## src/rtl/stream_rr_arbiter.sv

```systemverilog
// Packet-level round-robin arbiter: shares one AXI-stream sink between NUM_SRC sources.
// A grant is held from the first beat through t_last, so packets are never interleaved.
module stream_rr_arbiter #(
  parameter int unsigned NUM_SRC    = 4,
  parameter int unsigned DATA_WIDTH = 64,
  parameter int unsigned USER_WIDTH = 1,
  parameter int unsigned DEST_WIDTH = 4
) (
  input  logic                             aclk,
  input  logic                             areset,
  input  logic [NUM_SRC-1:0]               src_en,
  input  logic [NUM_SRC-1:0]               src_valid,
  output logic [NUM_SRC-1:0]               src_ready,
  input  logic [NUM_SRC*DATA_WIDTH-1:0]    src_data,
  input  logic [NUM_SRC-1:0]               src_last,
  input  logic [NUM_SRC*USER_WIDTH-1:0]    src_user,
  output logic                             dst_valid,
  input  logic                             dst_ready,
  output logic [DATA_WIDTH-1:0]            dst_data,
  output logic                             dst_last,
  output logic [USER_WIDTH-1:0]            dst_user,
  output logic [DEST_WIDTH-1:0]            dst_dest,
  output logic                             busy,
  output logic [DEST_WIDTH-1:0]            grant_idx
);

  localparam int unsigned IDX_W = (NUM_SRC > 1) ? $clog2(NUM_SRC) : 1;

  typedef enum logic {IDLE, LOCKED} state_t;

  state_t                  state;
  logic [IDX_W-1:0]        ptr;
  logic [IDX_W-1:0]        g;
  logic [IDX_W-1:0]        nxt_g;
  logic [NUM_SRC-1:0]      req;
  logic                    sel_valid;
  logic                    sel_last;
  logic [DATA_WIDTH-1:0]   sel_data;
  logic [USER_WIDTH-1:0]   sel_user;
  logic                    out_free;
  logic                    accept;

  // Mux the granted source onto a single beat
  always_comb begin
    sel_valid = 1'b0;
    sel_last  = 1'b0;
    sel_data  = '0;
    sel_user  = '0;
    for (int unsigned i = 0; i < NUM_SRC; i++) begin
      if (IDX_W'(i) == g) begin
        sel_valid = src_valid[i];
        sel_last  = src_last[i];
        sel_data  = src_data[i*DATA_WIDTH +: DATA_WIDTH];
        sel_user  = src_user[i*USER_WIDTH +: USER_WIDTH];
      end
    end
  end

  // First requester strictly after ptr, wrapping modulo NUM_SRC
  always_comb begin
    logic        found;
    int unsigned idx;
    req   = src_valid & src_en;
    nxt_g = '0;
    found = 1'b0;
    for (int unsigned k = 1; k <= NUM_SRC; k++) begin
      idx = 32'(ptr) + k;
      if (idx >= NUM_SRC) idx = idx - NUM_SRC;
      for (int unsigned j = 0; j < NUM_SRC; j++) begin
        if (!found && (j == idx) && req[j]) begin
          found = 1'b1;
          nxt_g = IDX_W'(j);
        end
      end
    end
  end

  assign out_free = !dst_valid || dst_ready;
  assign accept   = (state == LOCKED) && sel_valid && out_free;

  always_comb begin
    src_ready = '0;
    for (int unsigned i = 0; i < NUM_SRC; i++) begin
      src_ready[i] = (state == LOCKED) && (IDX_W'(i) == g) && out_free;
    end
  end

  assign busy      = (state == LOCKED);
  assign grant_idx = DEST_WIDTH'(g);

  always_ff @(posedge aclk) begin
    if (areset) begin
      state     <= IDLE;
      ptr       <= IDX_W'(NUM_SRC - 1);
      g         <= '0;
      dst_valid <= 1'b0;
      dst_data  <= '0;
      dst_last  <= 1'b0;
      dst_user  <= '0;
      dst_dest  <= '0;
    end else begin
      case (state)
        IDLE: begin
          if (|req) begin
            g     <= nxt_g;
            state <= LOCKED;
          end
        end
        LOCKED: begin
          if (accept && sel_last) begin
            state <= IDLE;
            ptr   <= g;
          end
        end
        default: state <= IDLE;
      endcase

      // Output register: a new load replaces any beat being handed off this cycle
      if (accept) begin
        dst_valid <= 1'b1;
        dst_data  <= sel_data;
        dst_last  <= sel_last;
        dst_user  <= sel_user;
        dst_dest  <= DEST_WIDTH'(g);
      end else if (dst_ready) begin
        dst_valid <= 1'b0;
      end
    end
  end

endmodule
```

## config.mk

```make
export PLATFORM = asap7
export DESIGN_NAME = stream_rr_arbiter
export DESIGN_NICKNAME = d
export VERILOG_FILES = /design/src/rtl/stream_rr_arbiter.sv
export SDC_FILE = /design/constraint.sdc
export NUM_CORES = 1
export LEC_CHECK = 0
export BUFFER_PORTS_ARGS = -buffer_cell BUFx4_ASAP7_75t_R
export CAP_MARGIN = 0
export CORE_AREA = 1 1 13 16.2
export CORNER = BC
export CTS_BUF_LIST = BUFx16f_ASAP7_75t_R
export CTS_CLUSTER_DIAMETER = 50
export DETAILED_ROUTE_END_ITERATION = 12
export DIE_AREA = 0 0 14 17.2
export PLACE_DENSITY = 0.86
export SYNTH_ARGS = -nofsm -noshare
export SYNTH_HDL_FRONTEND = slang
export SYNTH_SLANG_ARGS = --single-unit
```

## constraint.sdc

```tcl
# times in ps, capacitances in fF
create_clock -name aclk -period 220 [get_ports aclk]
set_input_delay 33 -clock aclk [delete_from_list [all_inputs] [get_ports aclk]]
set_output_delay 33 -clock aclk [all_outputs]
set_load 0.5 [all_outputs]
```

=== Yosys cells after proc, flatten, opt, wreduce, memory -nomap -nowiden ===
Index checks and enable logic that the tools add are counted.

* Register bits: 74
* Logic and storage cells: 160
* Output and inout port bits: 80
* Input port bits: 275

* Bitwise gates (word level): 2
* Add/sub/neg operators: 8
* Magnitude comparators: 4
* Reduce and logical (&&, ||, !) cells: 68
* Equal/unequal tests: 15
* Multiplexer cells: 55

{| class="wikitable"
|+ Operator list
! kind !! number
|-
| $eq 2x32->1 const A || 8
|-
| $mux 64 || 4
|-
| $eq 1x32->1 const A || 4
|-
| $logic_not 32->1 || 4
|-
| $mux 32 || 4
|-
| $logic_and 1x1->1 || 42
|-
| $mux 1 || 32
|-
| $mux 2 || 14
|-
| $logic_not 1->1 || 16
|-
| $sub 3x3->4 const B || 3
|-
| $ge 3x3->1 const B || 3
|-
| $add 2x2->3 const B || 2
|-
| $sub 4x3->5 const B || 1
|-
| $add 2x3->4 const B || 1
|-
| $and 4x4->4 || 1
|-
| $eq 2x2->1 const A || 2
|-
| $ge 4x3->1 const B || 1
|-
| $reduce_and 2->1 || 2
|-
| $reduce_or 4->1 || 1
|-
| $add 2x1->3 const B || 1
|-
| $eq 1x2->1 const A || 1
|-
| $logic_not 2->1 || 1
|-
| $pmux 1 s2 || 1
|-
| $reduce_bool 2->1 || 1
|-
| other kinds (2) || 2
|}

=== Logic depth before layout (Yosys ltp) ===
Gate-level depths: netlist of run 1.

* Depth in word-level cells: 66
* Depth in mapped cells: 9
* Mapped depth without buffers: 5

=== Worst setup path after synthesis of run 1 ===
No wires, ideal clock.

* Path kind: register to register
* Start point: register g[1]
* End point: register dst_data[26]
* Setup time: 10.1 ps
* Arrival: 190.9 ps
* Buffers on the path: 4
* Data required time: 209.9 ps
* Slack: 19.0 ps
* Cell stages (with the launch flop): 10
* Clock period less this slack: 201.0 ps
* Cell sequence: DFFHQNx1 -> BUFx6f -> AND2x2 -> AO211x2 -> AND3x1 -> BUFx3 -> BUFx6f -> BUFx12f -> OAI21x1 -> OA211x2

* Word-level cells in the longest chain between the ends: 7
* Elaborated cells on any way between the ends: 14
* Classes of those cells: eq/ne: 3; mux: 8; reduce/logical: 3

{| class="wikitable"
|+ RTL lines
! element !! line !! text
|-
| from (decl) || 33 || <nowiki>logic [IDX_W-1:0] g;</nowiki>
|-
| from (signal assigned) || 105 || <nowiki>g <= nxt_g;</nowiki>
|-
| $logic_not 2->1 || 50 || <nowiki>if (IDX_W'(i) == g) begin</nowiki>
|-
| $mux 1 (4 in a row) || 50 ||
|-
| $logic_and 1x1->1 (2 in a row) || 79 || <nowiki>assign accept = (state == LOCKED) && sel_valid && out_free;</nowiki>
|-
| to (signal assigned) || 121 || <nowiki>dst_data <= sel_data;</nowiki>
|-
| to (decl) || 19 || <nowiki>output logic [DATA_WIDTH-1:0] dst_data,</nowiki>
|}

Parallel ways exist; a longest one is shown, timed or not.
A chain may end at the register's enable or synchronous reset.

=== Final worst setup path of run 1 ===
* Start point: register g[1]
* End point: register dst_data[39]

Same word-level chain as after synthesis.

==> impl_metrics.toml, run 1 <==
[routing]
drt-total-wl_mm = 2.47
vias = 8297
ant_nets = 0
drtIter0Drc = 236
first_pass_iters = 4
drc = 0
avgViaCountPerCell = 6.73
wl_per_cell_um = 2.00

[clock_network]
clk_pin_slew_worst_paths_ps = 9
cts_buffers = 9
clock_sinks = 74
cts.hold.buffers_added = 0
ctsResizeCount = 0
clock-root-buffer = "BUFx16f"
cts_max_level = 3
insertion_delay_ps = 37
cts_buffer_depth = 2
tritoncts = "built"
cts_setup_buffers = 0

[setup_path]
worst-path-max-fanout = 39
cp-startpoint = "g[1]$_SDFFE_PP0P_"
crit_path_end_kind = "flop"
critical_path_depth = 6
endpoint = "dst_data[39]$_SDFFE_PP0P_"
cp.required_ps = 251
ff2ff_setup_slack_ps = 3
critical_path.top_delay_family = "compound AO/OA/AOI/OAI gates"
timing.critical_path.buf_inv = 2
cp_slowest_cell = "DFFHQNx3"
slowest_delay_ps = 57
r2r_end = "dst_data[39]$_SDFFE_PP0P_"
worstSetupPathType = "reg -> reg"
rr_worst_depth = 6
crit_chain = "BUFx6f -> BUFx6f -> NAND2x1 -> OA211x2 -> OAI21x1 -> OA211x2"
arrival_ps = 248
r2r_start = "g[1]$_SDFFE_PP0P_"
startpoint_type = "flop"

[finish]
finish.instance_area_um2 = 124
area_growth_pct = 46.7
nets = 1391
stdcell_count = 1233
most-common-layout-cells = "BUFx4 (350), INVx1 (206), OA211x2 (198), NAND2x1 (139), DFFHQNx1 (73)"
drive_above_1_share = 0.538
num_antenna_cells = 0
final_common_cell = "BUFx4"
fin_util = 0.686

[timing]
hold_violations = 0
fin_crit_ps = 217
fin_crit_sh = 0.984
worstMarginPinSlew_ps = 100
clock.fmax_mhz = 4620
drv_slew = 0
clock_skew_ps = 3.10
rsz0062_at_grt = "false"
slew_headroom = 0.687
finalHoldWorstSlack_ps = 11.4
finalSetupViolCount = 0
tns_ps = 0
setup_ws_ps = 3.41

[logic_synthesis]
yosys_warnings = 1
synth_cell_type_count = 28
syn_area_per_cell_um2 = 0.105
synthArstFlopShare = 0
synth_seq_cells = 74
syn_inst = 800
ys.flop_type = "DFFHQNx1"
syn-cell-area_um2 = 84.4
yosysSeqAreaShare = 0.256

[die]
num_io_pins = 355
core_area_um2 = 180
fp.dieW_um = 14
die_height_um = 17.2
rows = 56
start_util = 0.468
die_area_um2 = 241

[power_and_ir_drop]
finalPower_mw = 2.58
peakVddDrop_v = 0.00903
leakage_nw = 82.6
power.density_nw_per_um2 = 20800

[place]
hpwl_mm = 2.01
dpl_cell_area_um2 = 120
gp_routability_congestion = 0.578
numPortBuffers = 350
pre_cts_ws_ps = 5.28
placedCellCount = 1217

[run]
maxCapViolCount = 0

[global_routing]
grt_pass1_wl_mm = 3.80
grt_max_degree = 47
grt_pass1_vias = 7984
grt_usage = 0.124
grt_overflow = 0

[worst_hold_path]
min_path_type = "in -> reg"

[status]
status = "complete, no violations"
Yosys cell counts, types with 2 or more instances:
master / number / area [um2]
OAI21x1: 66 / 7.70
OR4x1: 3 / 0.306
AO32x1: 2 / 0.233
AND4x1: 2 / 0.204
AND2x2: 5 / 0.437
BUFx3: 4 / 0.350
NOR2x1: 3 / 0.262
NAND2x1: 139 / 12.2
OA21x2: 4 / 0.408
INVx1: 206 / 9.01
DFFHQNx1: 74 / 21.6
OA211x2: 198 / 23.1
AOI21x1: 2 / 0.233
AO211x2: 2 / 0.467
OR3x1: 2 / 0.175
AOI211x1: 2 / 0.350
BUFx12f: 3 / 0.787
BUFx6f: 2 / 0.292
AND3x1: 6 / 0.525
BUFx2: 63 / 4.59
AO21x1: 5 / 0.437
cells by family (layout without fill, tap and decap cells):
kind of cell / after synthesis / in the layout / share of synthesized area
AO/OA/AOI/OAI: 283 / 283 / 0.393
buffers and inverters: 279 / 597 / 0.179
flip-flops: 74 / 74 / 0.256
other: 1 / 4 / 0.000518
AND/OR/NAND/NOR: 163 / 163 / 0.171
worst min path at each step:
stage | endpoint | from | slack (ps) | cells after the start
after floorplan | dst_dest[0]$_SDFFE_PP0P_ | dst_dest[0]$_SDFFE_PP0P_ | 39 | 1
after global routing | busy$_SDFF_PP0_ | areset | 10 | 2
after detailed placement | dst_dest[0]$_SDFFE_PP0P_ | dst_dest[0]$_SDFFE_PP0P_ | 41 | 1
final | busy$_SDFF_PP0_ | areset | 11 | 2
after global placement | dst_dest[1]$_SDFFE_PP0P_ | dst_dest[1]$_SDFFE_PP0P_ | 41 | 1
after CTS | busy$_SDFF_PP0_ | areset | 8 | 2
layout make-up:
type | instances | area (um2)
Clock buffer | 10 | 3.21
Clock inverter | 6 | 0.379
Fill cell | 946 | 56.7
Inverter | 207 | 9.10
Multi-Input combinational cell | 446 | 47.7
Sequential cell | 74 | 21.6
Tap cell | 112 | 3.27
Tie cell | 4 | 0.175
Timing Repair Buffer | 374 | 38.3
report_power, final:
| part | total [mW] | internal (mW) | switching, mW |
|---|---|---|---|
| clock | 0.659 | 0.421 | 0.237 |
| sequential | 0.713 | 0.677 | 0.0361 |
| combinational | 1.21 | 0.681 | 0.526 |
| total | 2.58 | 1.78 | 0.799 |
registers in the layout, indices dropped and copies added, names as in the netlist:
register	flops
dst_last	1
dst_data	64
dst_dest	2
dst_user	1
g	2
busy	1
ptr	2
dst_valid	1
layer usage:
metal,vias to the layer above,GRT usage,wire length (um)
M1,3264,-,-
M2,4094,0.240,733
M3,664,0.224,1060
M4,273,0.0508,328
M5,2,0.103,344
M6,0,0,0
M7,-,0,0
No activity file was read; power rests on OpenSTA's default activity.
==> run 2, diff against run 1 <==
--- a/config.mk
+++ b/config.mk
@@ -14,6 +14,7 @@
 export DETAILED_ROUTE_END_ITERATION = 12
 export DIE_AREA = 0 0 14 17.2
 export PLACE_DENSITY = 0.86
+export REMOVE_ABC_BUFFERS = 1
 export SYNTH_ARGS = -nofsm -noshare
 export SYNTH_HDL_FRONTEND = slang
 export SYNTH_SLANG_ARGS = --single-unit
==> run 2 against run 1 <==
Via count shrank 0.76%. Global-route usage shrank 0.074 points. Power grew 1.8%. Critical path type unchanged.
==> impl_metrics.toml, run 2 (synthesis results as in run 1) <==
[finish]
stdcell_count = 1244
drive_above_1_share = 0.542
num_antenna_cells = 0
finish.instance_area_um2 = 126
final_common_cell = "BUFx4"
n_fill_cell = 965
area_growth_pct = 48.8
nets = 1402
top_register = "dst_data"
most-common-layout-cells = "BUFx4 (351), INVx1 (207), OA211x2 (198), NAND2x1 (139), DFFHQNx1 (73)"
largest_reg_flops = 64

[setup_path]
timing.critical_path.buf_inv = 2
critical_path.top_delay_family = "compound AO/OA/AOI/OAI gates"
critical_path_depth = 7
startpoint_type = "flop"
rr_worst_depth = 7
slowest_delay_ps = 51
arrival_ps = 249
cp.required_ps = 251
crit_path_end_kind = "flop"
endpoint = "dst_data[30]$_SDFFE_PP0P_"
crit_chain = "BUFx3 -> AND2x2 -> AO211x2 -> AND3x4 -> BUFx6f -> OAI21x1 -> OA211x2"
worstSetupPathType = "reg -> reg"
cp-startpoint = "g[1]$_SDFFE_PP0P_"
r2r_start = "g[1]$_SDFFE_PP0P_"
r2r_end = "dst_data[30]$_SDFFE_PP0P_"
worst-path-max-fanout = 14
ff2ff_setup_slack_ps = 2
cp_slowest_cell = "DFFHQNx3"

[run]
maxCapViolCount = 0

[place]
dpl_cell_area_um2 = 121
hpwl_mm = 1.96
placedCellCount = 1219
numPortBuffers = 350
gp_routability_congestion = 0.561
pre_cts_ws_ps = 10.3

[die]
num_io_pins = 355
core_area_um2 = 180
fp.dieW_um = 14
die_area_um2 = 241
rows = 56
start_util = 0.468
die_height_um = 17.2

[timing]
tns_ps = 0
clock.fmax_mhz = 4590
slew_headroom = 0.685
clock_skew_ps = 3.63
hold_violations = 0
finalSetupViolCount = 0
fin_crit_sh = 0.989
setup_ws_ps = 2.35
rsz0062_at_grt = "false"
worstMarginPinSlew_ps = 101
drv_slew = 0
fin_crit_ps = 218

[clock_network]
cts_buffer_depth = 2
insertion_delay_ps = 38
clk_pin_slew_worst_paths_ps = 10
cts_max_level = 3
clock-root-buffer = "BUFx16f"
clock_sinks = 74
cts_buffers = 9
tritoncts = "built"

[routing]
ant_nets = 0
drtIter0Drc = 209
drt-total-wl_mm = 2.49
wl_per_cell_um = 2.00
vias = 8234
first_pass_iters = 3
avgViaCountPerCell = 6.62
drc = 0

[global_routing]
grt_pass1_vias = 7999
grt_overflow = 0
grt_max_degree = 70
grt_usage = 0.123
grt_pass1_wl_mm = 3.77

[power_and_ir_drop]
combPwrFrac = 0.477
leakage_nw = 84.7
power.density_nw_per_um2 = 20900
p_switching_mw = 0.815
netSwitchingFraction = 0.311
clockPowerShare = 0.252
seqPwrFrac = 0.271
intPower_mw = 1.81
peakVddDrop_v = 0.00664

[worst_hold_path]
min_path_type = "in -> reg"

[status]
status = "complete, no violations"
## run 2: cell types whose count changed in the layout (fill, tap and decap cells not counted), moves of 2 or more
cell / delta
BUFx12f: +3
BUFx3: +2
BUFx4f: +2
BUFx6f: +2
INVx2: -2
## run 2: layout make-up
class                   count  area [um2]  area share
multi-input cells         447        48.0       0.382
repair buffers            384        39.8       0.317
tie cells                   4       0.175     0.00139
well taps                 112        3.27      0.0260
clock inverters             6       0.379     0.00302
clock buffers              10        3.21      0.0256
flip-flops and latches     74        21.6       0.172
inverters                 207        9.10      0.0725
## run 2: worst min path at each step
stage                     cells past startpoint  slack, ps                       end                      from
after floorplan                               1         28           busy$_SDFF_PP0_                    areset
after CTS                                     2          7           busy$_SDFF_PP0_                    areset
after detailed placement                      1         40  dst_dest[0]$_SDFFE_PP0P_  dst_dest[0]$_SDFFE_PP0P_
final                                         2         10           busy$_SDFF_PP0_                    areset
after global placement                        1         40  dst_dest[0]$_SDFFE_PP0P_  dst_dest[0]$_SDFFE_PP0P_
after global routing                          2          8           busy$_SDFF_PP0_                    areset
## run 2: power groups by stage
stage / registers [mW] / logic, mW / clock network [mW]
global placement: 0.725 / 1.21 / 0
detailed placement: 0.726 / 1.22 / 0
floorplan: 0.797 / 0.964 / 0
global route: 0.716 / 1.30 / 0.677
finish: 0.712 / 1.25 / 0.661
CTS: 0.713 / 1.23 / 0.662
## run 2: repair_timing
action	4_1_cts	5_1_grt
resized for setup	4	6
hold buffers	0	0
setup endpoints to repair	2	67
pin swaps	0	1
gates cloned	1	1
setup buffers	1	6
## run 2: metrics by stage
stage          total power, mW  hold WS, ps   util
4_1_cts                   2.61         7.45  0.691
3_3_place_gp              1.93         40.4  0.668
5_1_grt                   2.70         8.13  0.696
3_5_place_dp              1.94         40.0  0.668
2_1_floorplan             1.76         28.0      -
6_report                  2.62         10.4  0.696
## run 2: layer usage
layer  vias to the layer above  global-route usage  wire length, um
M1                        3288                   -                -
M5                           2              0.0878              283
M3                         614               0.231             1120
M2                        4090               0.229              752
M4                         238              0.0633              335
M6                           2                   0                0
M7                           -                   0                0
==> run 3, diff against run 2 <==
--- a/config.mk
+++ b/config.mk
@@ -7,12 +7,14 @@
 export LEC_CHECK = 0
 export BUFFER_PORTS_ARGS = -buffer_cell BUFx4_ASAP7_75t_R
 export CAP_MARGIN = 0
-export CORE_AREA = 1 1 13 16.2
+export CELL_PAD_IN_SITES_DETAIL_PLACEMENT = 0
+export CELL_PAD_IN_SITES_GLOBAL_PLACEMENT = 1
+export CORE_AREA = 1 1 15.2 19
 export CORNER = BC
 export CTS_BUF_LIST = BUFx16f_ASAP7_75t_R
 export CTS_CLUSTER_DIAMETER = 50
 export DETAILED_ROUTE_END_ITERATION = 12
-export DIE_AREA = 0 0 14 17.2
+export DIE_AREA = 0 0 16.2 20
 export PLACE_DENSITY = 0.86
 export REMOVE_ABC_BUFFERS = 1
 export SYNTH_ARGS = -nofsm -noshare
==> run 3 against run 2 <==
Via count down 2.1%. Critical endpoint is now dst_data[32]$_SDFFE_PP0P_. Clock power about the same. Utilization is 20 points lower.
==> impl_metrics.toml, run 3 (synthesis results as in run 1) <==
[status]
status = "complete, no violations"

[routing]
vias = 8064
ant_nets = 0
avgViaCountPerCell = 6.43
drtIter0Drc = 167
drt-total-wl_mm = 2.51
wl_per_cell_um = 2.00
drc = 0
first_pass_iters = 4

[finish]
final_common_cell = "BUFx4"
stdcell_count = 1255
finish.instance_area_um2 = 125
fin_util = 0.495
largest_reg_flops = 64
n_fill_cell = 1396
drive_above_1_share = 0.537
nets = 1393
area_growth_pct = 47.8
most-common-layout-cells = "BUFx4 (350), INVx1 (208), OA211x2 (198), NAND2x1 (139), DFFHQNx1 (73)"
num_antenna_cells = 0
top_register = "dst_data"

[clock_network]
tritoncts = "built"
insertion_delay_ps = 38
cts_buffers = 9
clk_pin_slew_worst_paths_ps = 9
cts.hold.buffers_added = 0
clock-root-buffer = "BUFx16f"
cts_buffer_depth = 2
cts_max_level = 3
clock_sinks = 74

[run]
maxCapViolCount = 0

[global_routing]
grt_usage = 0.0943
grt_pass1_wl_mm = 3.91
grt-busiest-layer = "M2"
m3_usage = 0.170
grt_overflow = 0
grt_max_degree = 46
use_m4 = 0.0354
grt_pass1_vias = 7967
use_m2 = 0.182

[die]
die_height_um = 20
rows = 66
start_util = 0.335
num_io_pins = 355
fp.dieW_um = 16.2
core_area_um2 = 252
die_area_um2 = 324

[place]
hpwl_mm = 2.03
dpl_cell_area_um2 = 121
placedCellCount = 1239
numPortBuffers = 350
gp_routability_congestion = 0.558
pre_cts_ws_ps = 11.0

[timing]
worstMarginPinSlew_ps = 78.0
fin_crit_ps = 217
fin_crit_sh = 0.986
tns_ps = 0
clock_skew_ps = 3.63
rsz0062_at_grt = "false"
drv_slew = 0
clock.fmax_mhz = 4610
slew_headroom = 0.756
finalSetupViolCount = 0
finalHoldWorstSlack_ps = 9.90
hold_violations = 0
setup_ws_ps = 3.15

[setup_path]
startpoint_type = "flop"
cp.required_ps = 251
worstSetupPathType = "reg -> reg"
worst-path-max-fanout = 37
crit_path_end_kind = "flop"
arrival_ps = 248

[power_and_ir_drop]
leakage_nw = 83.1
power.density_nw_per_um2 = 20700
finalPower_mw = 2.59
peakVddDrop_v = 0.00626

[worst_hold_path]
min_path_type = "in -> reg"
run 3: cell count changes in the layout (fill, tap and decap cells not counted), sizes merged:
| cell | before | now |
|---|---|---|
| BUF | 394 | 386 |
| AND3 | 7 | 6 |
run 3: area by class of cell:
class	count	area, um2	area share
tie	4	0.175	0.00140
timing repair buffer	376	38.7	0.310
multi-input combinational	446	47.7	0.383
inverter	207	9.10	0.0729
sequential	74	21.6	0.173
tap	132	3.85	0.0309
clock inverter	6	0.379	0.00304
clock buffer	10	3.21	0.0257
run 3: layer usage:
metal	up-vias	routed length [um]
M3	526	1060
M6	0	0
M2	4019	827
M5	0	356
M1	3268	-
M7	-	0
M4	251	266
run 3: worst paths after layout:
kind | start | end | slack [ps] | depth (start not counted)
setup / recovery | g[1]$_SDFFE_PP0P_ | dst_data[32]$_SDFFE_PP0P_ | 3 | 6
hold / removal | areset | busy$_SDFF_PP0_ | 10 | 2
setup reg to reg | g[1]$_SDFFE_PP0P_ | dst_data[32]$_SDFFE_PP0P_ | 3 | 6
hold reg to reg | dst_dest[1]$_SDFFE_PP0P_ | dst_dest[1]$_SDFFE_PP0P_ | 41 | 1
run 3: worst max-delay path, cell delays in order (launching register included):
cell and delay, ps:
DFFHQNx3 57, BUFx6f 23, BUFx6f 26, NAND2x1 20, OA211x2 23, OAI21x1 7
OA211x2 27
run 3: repair_timing:
action | CTS | global route
gates resized for setup | 2 | 1
setup buffers | 0 | 0
setup endpoints to repair | 2 | 2
run 3: power breakdown:
group / switching, mW / internal, mW / leakage, nW
registers: 0.0354 / 0.676 / 12.0
clock network: 0.241 / 0.422 / 3.49
logic: 0.525 / 0.687 / 67.5
